### config.mk
export PLATFORM = asap7
export DESIGN_NAME = sel_demux_dispatch_flat
export DESIGN_NICKNAME = d
export VERILOG_FILES = /design/src/rtl/sel_demux_pkg.sv /design/src/rtl/sel_demux_dispatch_if.sv /design/src/rtl/sel_onehot_dec.sv /design/src/rtl/sel_demux_dispatch.sv /design/src/flat_wrapper.sv
export SDC_FILE = /design/constraint.sdc
export NUM_CORES = 1
export LEC_CHECK = 0
export BUFFER_PORTS_ARGS = -buffer_cell BUFx4_ASAP7_75t_R
export CAP_MARGIN = 10
export CORE_AREA = 1.5 1.5 8.4 8.6
export CORNER = TC
export CTS_BUF_LIST = BUFx2_ASAP7_75t_R BUFx4_ASAP7_75t_R BUFx8_ASAP7_75t_R
export CTS_CLUSTER_DIAMETER = 20
export DETAILED_ROUTE_END_ITERATION = 16
export DIE_AREA = 0 0 9.9 10.1
export PLACE_DENSITY = 0.55
export SLEW_MARGIN = 0
export SYNTH_ARGS = -nofsm -noshare
export SYNTH_HDL_FRONTEND = slang
export SYNTH_SLANG_ARGS = --single-unit
### constraint.sdc
# times in ps, capacitances in fF
create_clock -name clk -period 295 [get_ports clk]
set_input_delay 14.75 -clock clk [delete_from_list [all_inputs] [get_ports clk]]
set_output_delay 14.75 -clock clk [all_outputs]
set_load 0.5 [all_outputs]
### src/rtl/sel_demux_pkg.sv
// Shared types and helpers for the select-driven dispatch demux.
// State encoding, select legality and saturating count arithmetic.
package sel_demux_pkg;

  typedef enum logic [0:0] {
    ST_EMPTY = 1'b0,
    ST_FULL  = 1'b1
  } state_e;

  function automatic logic is_legal_sel(
    input logic [31:0] sel,
    input int          n
  );
    return sel < 32'(n);
  endfunction

  function automatic logic [31:0] sat_inc(
    input logic [31:0] v,
    input logic [31:0] max
  );
    return (v >= max) ? max : v + 32'd1;
  endfunction

endpackage

### src/rtl/sel_demux_dispatch_if.sv
// Upstream valid/ready request and per-channel downstream bundle.
// master drives requests and channel readies; slave is the demux.
interface sel_demux_dispatch_if #(
  parameter int NUM_OUT = 3,
  parameter int SEL_W   = 2,
  parameter int DATA_W  = 8
);
  logic               in_valid;
  logic               in_ready;
  logic [SEL_W-1:0]   in_sel;
  logic [DATA_W-1:0]  in_data;
  logic [NUM_OUT-1:0] out_valid;
  logic [NUM_OUT-1:0] out_ready;
  logic [DATA_W-1:0]  out_data;

  modport master (
    output in_valid, in_sel, in_data, out_ready,
    input  in_ready, out_valid, out_data
  );

  modport slave (
    input  in_valid, in_sel, in_data, out_ready,
    output in_ready, out_valid, out_data
  );
endinterface

### src/rtl/sel_onehot_dec.sv
// Select code plus enable to one-hot channel vector.
// Flags enabled codes that name no channel.
module sel_onehot_dec
  import sel_demux_pkg::*;
#(
  parameter int NUM_OUT = 3,
  parameter int SEL_W   = 2
) (
  input  logic               en,
  input  logic [SEL_W-1:0]   sel,
  output logic [NUM_OUT-1:0] hot,
  output logic               illegal
);
  logic legal;

  assign legal = is_legal_sel(32'(sel), NUM_OUT);

  always_comb begin
    hot     = '0;
    illegal = 1'b0;
    unique case (1'b1)
      en && legal:  hot = NUM_OUT'(1) << sel;
      en && !legal: illegal = 1'b1;
      default: ;
    endcase
  end
endmodule

### src/rtl/sel_demux_dispatch.sv
// Registered 1-to-NUM_OUT dispatch demux with a single holding entry.
// Illegal selects are consumed, flagged next cycle and counted.
module sel_demux_dispatch
  import sel_demux_pkg::*;
#(
  parameter int NUM_OUT   = 3,
  parameter int SEL_W     = 2,
  parameter int DATA_W    = 8,
  parameter int ERR_CNT_W = 8
) (
  input  logic                 clk,
  input  logic                 rst,
  sel_demux_dispatch_if.slave  bus,
  output logic                 err_illegal,
  output logic [ERR_CNT_W-1:0] err_count,
  output logic                 busy
);
  localparam logic [0:0] S_EMPTY = 1'(ST_EMPTY);
  localparam logic [0:0] S_FULL  = 1'(ST_FULL);
  localparam logic [31:0] ERR_MAX =
    32'((64'd1 << ERR_CNT_W) - 64'd1);

  generate
    if (NUM_OUT < 2 || NUM_OUT > (1 << SEL_W))
      $error("sel_demux_dispatch: NUM_OUT out of range for SEL_W");
    if (ERR_CNT_W < 1 || ERR_CNT_W > 31)
      $error("sel_demux_dispatch: ERR_CNT_W out of range");
  endgenerate

  logic [0:0]         state;
  logic [SEL_W-1:0]   hold_sel;
  logic [DATA_W-1:0]  hold_data;
  logic               full;
  logic               drain;
  logic               accept;
  logic               acc_ok;
  logic               in_bad;
  logic               out_bad;
  logic [NUM_OUT-1:0] in_hot;

  assign full         = state == S_FULL;
  assign drain        = |(bus.out_valid & bus.out_ready);
  assign bus.in_ready = !full || drain;
  assign accept       = bus.in_valid && bus.in_ready;
  assign acc_ok       = |in_hot;
  assign bus.out_data = hold_data;
  assign busy         = full;

  sel_onehot_dec #(
    .NUM_OUT(NUM_OUT),
    .SEL_W  (SEL_W)
  ) u_in_dec (
    .en     (accept),
    .sel    (bus.in_sel),
    .hot    (in_hot),
    .illegal(in_bad)
  );

  sel_onehot_dec #(
    .NUM_OUT(NUM_OUT),
    .SEL_W  (SEL_W)
  ) u_out_dec (
    .en     (full),
    .sel    (hold_sel),
    .hot    (bus.out_valid),
    .illegal(out_bad)
  );

  always_ff @(posedge clk) begin
    if (rst) begin
      state       <= S_EMPTY;
      hold_sel    <= '0;
      hold_data   <= '0;
      err_illegal <= 1'b0;
      err_count   <= '0;
    end else begin
      err_illegal <= in_bad;
      if (in_bad)
        err_count <= ERR_CNT_W'(sat_inc(32'(err_count), ERR_MAX));
      // a new legal word wins over drain, so FULL persists
      if (acc_ok) begin
        state     <= S_FULL;
        hold_sel  <= bus.in_sel;
        hold_data <= bus.in_data;
      end else if (drain) begin
        state <= S_EMPTY;
      end
    end
  end

`ifndef SYNTHESIS
  a_onehot: assert property (@(posedge clk) disable iff (rst)
    $onehot0(bus.out_valid));
  a_no_x_sel: assert property (@(posedge clk) disable iff (rst)
    !(bus.in_valid && $isunknown(bus.in_sel)));
  a_hold_legal: assert property (@(posedge clk) disable iff (rst)
    !out_bad);
  a_stable: assert property (@(posedge clk) disable iff (rst)
    (full && !drain) |=>
      (full && $stable(hold_sel) && $stable(hold_data)));
`endif
endmodule

### src/flat_wrapper.sv
// flat-port wrapper written by rule: the top's interface ports become plain ports
module sel_demux_dispatch_flat import sel_demux_pkg::*;
#(
  parameter int NUM_OUT   = 3,
  parameter int SEL_W     = 2,
  parameter int DATA_W    = 8,
  parameter int ERR_CNT_W = 8
)
  (clk, rst, err_illegal, err_count, busy, bus_in_valid, bus_in_sel, bus_in_data, bus_out_ready, bus_in_ready, bus_out_valid, bus_out_data);
  sel_demux_dispatch_if #(.NUM_OUT(NUM_OUT), .SEL_W(SEL_W), .DATA_W(DATA_W)) bus_i ();
  input  logic clk;
  input  logic rst;
  output logic err_illegal;
  output logic [ERR_CNT_W-1:0] err_count;
  output logic busy;
  input wire logic [$bits(bus_i.in_valid)-1:0] bus_in_valid;
  input wire logic [$bits(bus_i.in_sel)-1:0] bus_in_sel;
  input wire logic [$bits(bus_i.in_data)-1:0] bus_in_data;
  input wire logic [$bits(bus_i.out_ready)-1:0] bus_out_ready;
  output wire logic [$bits(bus_i.in_ready)-1:0] bus_in_ready;
  output wire logic [$bits(bus_i.out_valid)-1:0] bus_out_valid;
  output wire logic [$bits(bus_i.out_data)-1:0] bus_out_data;
  assign bus_i.in_valid = bus_in_valid;
  assign bus_i.in_sel = bus_in_sel;
  assign bus_i.in_data = bus_in_data;
  assign bus_i.out_ready = bus_out_ready;
  assign bus_in_ready = bus_i.in_ready;
  assign bus_out_valid = bus_i.out_valid;
  assign bus_out_data = bus_i.out_data;
  sel_demux_dispatch #(.NUM_OUT(NUM_OUT), .SEL_W(SEL_W), .DATA_W(DATA_W), .ERR_CNT_W(ERR_CNT_W)) u_core (.clk(clk), .rst(rst), .bus(bus_i), .err_illegal(err_illegal), .err_count(err_count), .busy(busy));
endmodule
==> out/metrics.yaml, run 1 <==
status:
  run_status: "finished clean"
critical_path:
  crit_family: "compound AO/OA/AOI/OAI gates"
  r2r-start: "u_core.hold_sel[0]$_SDFFE_PP0P_"
  worstSetupPathType: "flop to flop"
  worstPathArrival_ps: 305
  cp-startpoint: "u_core.hold_sel[0]$_SDFFE_PP0P_"
  critical_register_to_register_path_endpoint: "u_core.err_count[6]$_SDFFE_PP0P_"
  path_buf_inv: 1
  worstRegToRegCells: 5
  cp_slowest_cell: "DFFHQNx1"
  crit_fanout: 11
  endpoint_kind: "flop"
  critical-path-max-stage-delay_ps: 71
  critPathRequiredTime_ps: 343
  critical_path_launch_point_type: "flop"
  crit_path_cell_trace: "INVx1 > AOI21x1 > AO21x1 > OR3x1 > OA211x2"
  timing.reg2reg.setup_slack_ps: 38
routing:
  detail_route.drc_violations: 0
  m2_layer_wirelength_in_the_final_routing_um: 126
  wl_m3_um: 134
  dr_total_vias: 1102
  topRoutingLayerUsed: "M5"
  wl_per_cell_um: 1.419
  iteration_0_drc_markers: 28
  route.final.wire_length_um: 298
  m4WireLength_um: 22
  post_drt_via_cell_ratio: 5.248
  antenna_left: 0
  dr.pass1.iters: 2
synth:
  netlist_area_um2: 14.73
  synth.avg_cell_area_um2: 0.1303
  netlist_instances: 113
  syn-num-nets: 129
  dominantRegCellSynth: "DFFHQNx1"
  synth_cell_type_count: 23
  post-synth-top-count-cell: "INVx1"
  ys_top_cells_by_area: "DFFHQNx1 (40%), OA211x2 (8.7%), INVx1 (6.2%)"
  yosys.area.top_type: "DFFHQNx1"
  yosysWarningCount: 1
  ys_ff_latch: 20
  async_flop_share: 0
  post-synth-top-area-fraction: 0.3960
  share_of_synthesized_area_occupied_by_flip_flops_and_latches: 0.3960
  synth.top_cells.by_count: "INVx1 (21), DFFHQNx1 (20), OA211x2 (11)"
floorplanning:
  die_w_um: 9.900
  floorplan.die_area_um2: 99.99
  num_rows: 25
  floorplan.initialDensity: 0.3181
  top_level_i_o_count: 38
  fp.coreArea_um2: 46.29
  die_height_um: 10.10
global_route:
  globalRouteTotalUtil: 0.03746
  via_count_of_the_first_global_routing_pass: 1062
  grt_first_pass_wirelength_um: 483
  maximum_number_of_pins_on_one_net_before_global_route_repair: 18
  grt-ovfl-total: 0
power_and_ir_drop:
  powerDensity_mw_per_mm2: 8331
  pwr-share-seq: 0.514
  power.static_leakage_nw: 19.06
  power_report.internal_total_mw: 0.1290
  power.ir.vdd_worst_uv: 2638
  sw_frac_of_total: 0.2466
  fraction_of_power_consumed_by_the_clock_network: 0.268
  switching_power_mw: 0.04224
  p_comb_frac: 0.218
  total_power_mw: 0.1713
finish:
  finish.net_count: 177
  nFillCells: 234
  drive_above_1_share: 0.4875
  area_delta_synth_final_pct: 39.60
  antenna_cells: 0
  multiInputGateArea_um2: 7.057
  final_core_util: 0.4441
  ff_latch_area_um2: 5.832
clock_network:
  cts_tree: "done"
  cts_max_level: 1
  worst_setup_hold_path_clk_slew_ps: 33
  clkSinkCount: 20
  cts_buffers: 3
  cts_root_buffer: "BUFx2"
  worst_skew_pair.late_latency_ps: 46
  buffer_depth_of_the_longest_clock_path: 2
sta:
  setup_viol: 0
  fmax_mhz: 3891
  grt_setup_unrepaired: "no"
  final.min_clock_period_ps: 257.0
  fin_crit_sh: 0.8711
  report.final.hold_viol_count: 0
  max-slew-margin-rel: 0.6972
  setup_tns_ps: 0
  final.setup.worst_slack_ps: 38.02
  worst-slew-pin-transition_ps: 96.90
  final-max-slew-violation-count: 0
  clock-skew-final_ps: 3.865
min_path:
  min-delay-start: "rst"
  worst_hold_path.num_cells: 3
  worst_hold_path_type: "input pin to flop"
  holdPathEnd: "u_core.err_count[7]$_SDFFE_PP0P_"
placed_design:
  hpwl_um: 244.7
  replace_congestion: 0.4970
  placement.io_buffers: 37
  place_ws_ps: 38.32
flow_run:
  timing.max_cap.violations: 0
cell usage in the layout (no fill, tap or decap), drive strengths merged:
cell / count
BUF: 54
AOI21: 3
OR4: 1
NOR2: 6
AOI221: 2
OAI21: 5
OA21: 3
AO21: 3
AND2: 3
AOI211: 3
NAND2: 10
AO221: 1
OR2: 1
OA211: 11
INV: 23
OR3: 6
AND3: 4
AND5: 1
DFFHQN: 20
power by group through the flow:
stage | logic [mW] | clock network, mW | registers [mW]
final | 0.0374 | 0.0458 | 0.0880
after floorplan | 0.0228 | 0 | 0.0913
after global routing | 0.0395 | 0.0494 | 0.0883
after detailed placement | 0.0357 | 0 | 0.0916
after CTS | 0.0361 | 0.0472 | 0.0880
after global placement | 0.0357 | 0 | 0.0915
worst max path at each step:
stage	endpoint	slack (ps)	depth (start not counted)
after detailed placement	u_core.err_count[6]$_SDFFE_PP0P_	38	5
final	u_core.err_count[6]$_SDFFE_PP0P_	38	5
after global routing	u_core.err_count[6]$_SDFFE_PP0P_	28	5
after global placement	u_core.err_count[5]$_SDFFE_PP0P_	43	5
after floorplan	u_core.err_count[0]$_SDFFE_PP0P_	51	6
after CTS	u_core.err_count[6]$_SDFFE_PP0P_	38	5
tightest hold or removal path: stages:
cell,delay [ps]
BUFx2,13
BUFx4,29
AOI21x1,10
layer usage:
metal  vias up  global-route usage
M5           0             0.01660
M1         468                   -
M4          22             0.01974
M2         555             0.08089
M7           -                   0
M6           0                   0
M3          57             0.06696
what timing repair did:
item / CTS / global route
hold endpoints to repair: 8 / 8
setup buffers: 0 / 0
hold buffers: 1 / 8
resized for setup: 0 / 0
state kept, by name (all words and copies together), names as in the netlist:
register and cells:
u_core.bus.out_data 8, u_core.busy 1, u_core.err_count 8, u_core.err_illegal 1, u_core.hold_sel 2
per-stage QoR:
step,instance area (µm²),cells,hold WS [ps]
final,20.56,210,2.678
after CTS,19.97,202,0.5107
after floorplan,14.73,113,34.15
after detailed placement,19.51,197,43.08
after global placement,19.51,197,43.42
after global routing,20.56,210,0.7223
cells by family after synthesis:
| family | share of synthesized area |
|---|---|
| AND/OR/NAND/NOR | 0.2168 |
| flip-flops | 0.3960 |
| AO/OA/AOI/OAI | 0.2624 |
| buffers and inverters | 0.1248 |
layout make-up:
class                   instances  share of cell area
clock buffers                   4             0.01915
repair buffers                 50              0.2326
well taps                      50             0.07092
multi-input cells              63              0.3433
inverters                      23             0.05035
flip-flops and latches         20              0.2837
Power figures use the tool's default switching activity.
==> run 2: changes to the inputs <==
--- a/config.mk
+++ b/config.mk
@@ -5,7 +5,6 @@
 export SDC_FILE = /design/constraint.sdc
 export NUM_CORES = 1
 export LEC_CHECK = 0
-export BUFFER_PORTS_ARGS = -buffer_cell BUFx4_ASAP7_75t_R
 export CAP_MARGIN = 10
 export CORE_AREA = 1.5 1.5 8.4 8.6
 export CORNER = TC
@@ -13,7 +12,8 @@
 export CTS_CLUSTER_DIAMETER = 20
 export DETAILED_ROUTE_END_ITERATION = 16
 export DIE_AREA = 0 0 9.9 10.1
-export PLACE_DENSITY = 0.55
+export DONT_BUFFER_PORTS = 1
+export PLACE_DENSITY = 0.48
 export SLEW_MARGIN = 0
 export SYNTH_ARGS = -nofsm -noshare
 export SYNTH_HDL_FRONTEND = slang
==> run 2 against run 1 <==
Global-route usage is essentially flat; final cell count shrank 11%; sequential share of layout area grew 4.4 points; maximum frequency shrank 5.9%; worst setup slack lost 16 ps; combinational power shrank 24%; power shrank 4.0%; non-clock buffer count shrank 23; cell area shrank 13%; critical path depth grew 2; critical path type unchanged; critical endpoint is now u_core.bus.out_data[1]$_SDFFE_PP0P_; largest cell class unchanged.
==> out/metrics.yaml, run 2 (synthesis gave the netlist of run 1 again) <==
min_path:
  worst_hold_path_type: "input pin to flop"
  worst_hold_path.num_cells: 3  # unchanged
  min-delay-start: "rst"
  holdPathEnd: "u_core.err_count[7]$_SDFFE_PP0P_"
finish:
  area_delta_synth_final_pct: 20.79
  drive_above_1_share: 0.4015  # -0.08604
  finish.net_count: 154  # -13%
  antenna_cells: 0  # unchanged
  mostFrequentLayoutCells: "BUFx2 (27), INVx1 (21), DFFHQNx1 (20), OA211x2 (11), NAND2x1 (10)"
  final_core_util: 0.3843  # -0.05984
  final_common_cell: "BUFx2"
clock_network:
  cts_root_buffer: "BUFx2"
  worst_skew_pair.late_latency_ps: 48  # +2 ps
  cts_tree: "done"
  cts_max_level: 1  # unchanged
  buffer_depth_of_the_longest_clock_path: 2  # unchanged
  worst_setup_hold_path_clk_slew_ps: 37  # +5 ps
  cts_buffers: 3  # unchanged
  clkSinkCount: 20  # unchanged
power_and_ir_drop:
  power.ir.vdd_worst_uv: 1510  # -43%
  powerDensity_mw_per_mm2: 9241  # +11%
  switching_power_mw: 0.04268  # +1.0%
  pwr-share-seq: 0.538  # +0.024
  fraction_of_power_consumed_by_the_clock_network: 0.289  # +0.021
  p_comb_frac: 0.172  # -0.046
  power.static_leakage_nw: 14.15  # -26%
  sw_frac_of_total: 0.2596  # +0.01302
  power_report.internal_total_mw: 0.1217  # -5.7%
critical_path:
  crit_family: "flip-flops"
  cp_slowest_cell: "DFFHQNx1"
  crit_path_cell_trace: "OR2x6 > OAI21x1 > AO221x1 > BUFx3 > NAND2x1 > OA211x2 > BUFx2"
  critPathRequiredTime_ps: 332  # -11 ps
  r2r-start: "u_core.hold_sel[1]$_SDFFE_PP0P_"
  critical-path-max-stage-delay_ps: 83  # +12 ps
  endpoint_kind: "flop"
  cp.depth: 7  # +2
  path_buf_inv: 2  # +1
  worstPathArrival_ps: 310  # +5 ps
  worstRegToRegCells: 7  # +2
  critical_path_launch_point_type: "flop"
  crit_fanout: 17  # +6
  worstSetupPathType: "flop to flop"
  timing.reg2reg.setup_slack_ps: 22  # -16 ps
  critical_register_to_register_path_endpoint: "u_core.bus.out_data[1]$_SDFFE_PP0P_"
floorplanning:
  fp.coreArea_um2: 46.29  # unchanged
  floorplan.die_area_um2: 99.99  # unchanged
  die_w_um: 9.900  # unchanged
  num_rows: 25  # unchanged
  die_height_um: 10.10  # unchanged
  top_level_i_o_count: 38  # unchanged
  floorplan.initialDensity: 0.3181  # unchanged
routing:
  dr_total_vias: 1052  # -4.5%
  wl_per_cell_um: 1.620  # +14%
  post_drt_via_cell_ratio: 5.626  # +7.2%
  detail_route.drc_violations: 0  # unchanged
  dr.pass1.iters: 2  # unchanged
  antenna_left: 0  # unchanged
  iteration_0_drc_markers: 11  # -61%
  route.final.wire_length_um: 303  # +1.7%
sta:
  grt_setup_unrepaired: "no"
  final-max-slew-violation-count: 0  # unchanged
  max-slew-margin-rel: 0.6941  # -0.003100
  final.min_clock_period_ps: 273.1  # +16.16 ps
  setup_viol: 0  # unchanged
  fin_crit_sh: 0.9259  # +0.05477
  worst-slew-pin-transition_ps: 97.89  # +0.9920 ps
  clock-skew-final_ps: 4.837  # +0.9728 ps
  setup_tns_ps: 0  # unchanged
  fmax_mhz: 3661  # -5.9%
  report.final.hold_viol_count: 0  # unchanged
global_route:
  m3_track_usage_gr: 0.06633  # -0.0006317
  gr-usage-m2: 0.07866  # -0.002232
  maximum_number_of_pins_on_one_net_before_global_route_repair: 18  # unchanged
  grt.busiest_layer: "M2"
  grt_first_pass_wirelength_um: 475  # -1.7%
  grt-ovfl-total: 0  # unchanged
  grt_use_m4: 0.02297  # +0.003223
  via_count_of_the_first_global_routing_pass: 1017  # -4.2%
  globalRouteTotalUtil: 0.03746  # about the same
placed_design:
  placement.io_buffers: 0  # -100%
  hpwl_um: 228.1  # -6.8%
  replace_congestion: 0.5063  # +1.9%
flow_run:
  timing.max_cap.violations: 0  # unchanged
status:
  run_status: "finished clean"
==> run 2: cell types whose count changed in the layout (fill, tap and decap cells not counted) <==
cell   delta
BUFx3     -1
BUFx2    +15
BUFx4    -37
==> run 2: power by group through the flow <==
| stage | Combinational, mW | Sequential [mW] | Clock, mW |
|---|---|---|---|
| 3_3_place_gp | 0.0211 | 0.0920 | 0 |
| 2_1_floorplan | 0.0228 | 0.0913 | 0 |
| 3_5_place_dp | 0.0210 | 0.0920 | 0 |
| 4_1_cts | 0.0284 | 0.0885 | 0.0492 |
| 5_1_grt | 0.0301 | 0.0887 | 0.0516 |
| 6_report | 0.0283 | 0.0885 | 0.0476 |
==> run 2: area by class of cell <==
type                            count  area (µm²)
Inverter                           23       1.035
Timing Repair Buffer               27       2.012
Multi-Input combinational cell     63       7.057
Sequential cell                    20       5.832
Clock buffer                        4      0.3937
Fill cell                         254       28.50
Tap cell                           50       1.458
==> run 2: layer usage <==
metal  up-vias  part of all wire  wire [µm]
M3          59              0.40        121
M1         422                 -          -
M5           0             0.063         19
M7           -                 0          0
M4          19              0.13         38
M2         552              0.41        123
M6           0                 0          0
==> run 2: worst reg2reg max path: cells and delay by family (launching register included) <==
family / cells / stage delay (ps)
AOI/OAI and AO/OA: 3 / 70
buffers and inverters: 2 / 52
and+or+nand+nor: 2 / 57
DFF: 1 / 83
==> run 2: worst max-delay path by stage <==
stage	to	startpoint	slack, ps
after floorplan	u_core.err_count[0]$_SDFFE_PP0P_	u_core.err_count[0]$_SDFFE_PP0P_	51
after global placement	u_core.err_count[6]$_SDFFE_PP0P_	u_core.hold_sel[0]$_SDFFE_PP0P_	36
after detailed placement	u_core.err_count[6]$_SDFFE_PP0P_	u_core.hold_sel[1]$_SDFFE_PP0P_	33
after CTS	u_core.bus.out_data[1]$_SDFFE_PP0P_	u_core.hold_sel[1]$_SDFFE_PP0P_	23
after global routing	u_core.bus.out_data[1]$_SDFFE_PP0P_	u_core.hold_sel[1]$_SDFFE_PP0P_	14
final	u_core.bus.out_data[1]$_SDFFE_PP0P_	u_core.hold_sel[1]$_SDFFE_PP0P_	22
==> run 2: timing repair <==
item                                   CTS  global route
hold buffers                            23             1
endpoints found under the hold margin   19             1
setup buffers                            0             0
gates resized for setup                  0             0
==> run 2: through the flow <==
stage | cells | instance area [µm²] | setup WS, ps | total power, mW | hold WS, ps
floorplan | 113 | 14.73 | 51.18 | 0.1141 | 34.15
global route | 187 | 17.79 | 13.85 | 0.1704 | 4.472
finish | 187 | 17.79 | 21.87 | 0.1644 | 4.682
global placement | 159 | 15.64 | 36.10 | 0.1131 | 10.42
detailed placement | 159 | 15.64 | 33.13 | 0.1130 | 10.52
CTS | 186 | 17.71 | 23.37 | 0.1661 | 0.2619
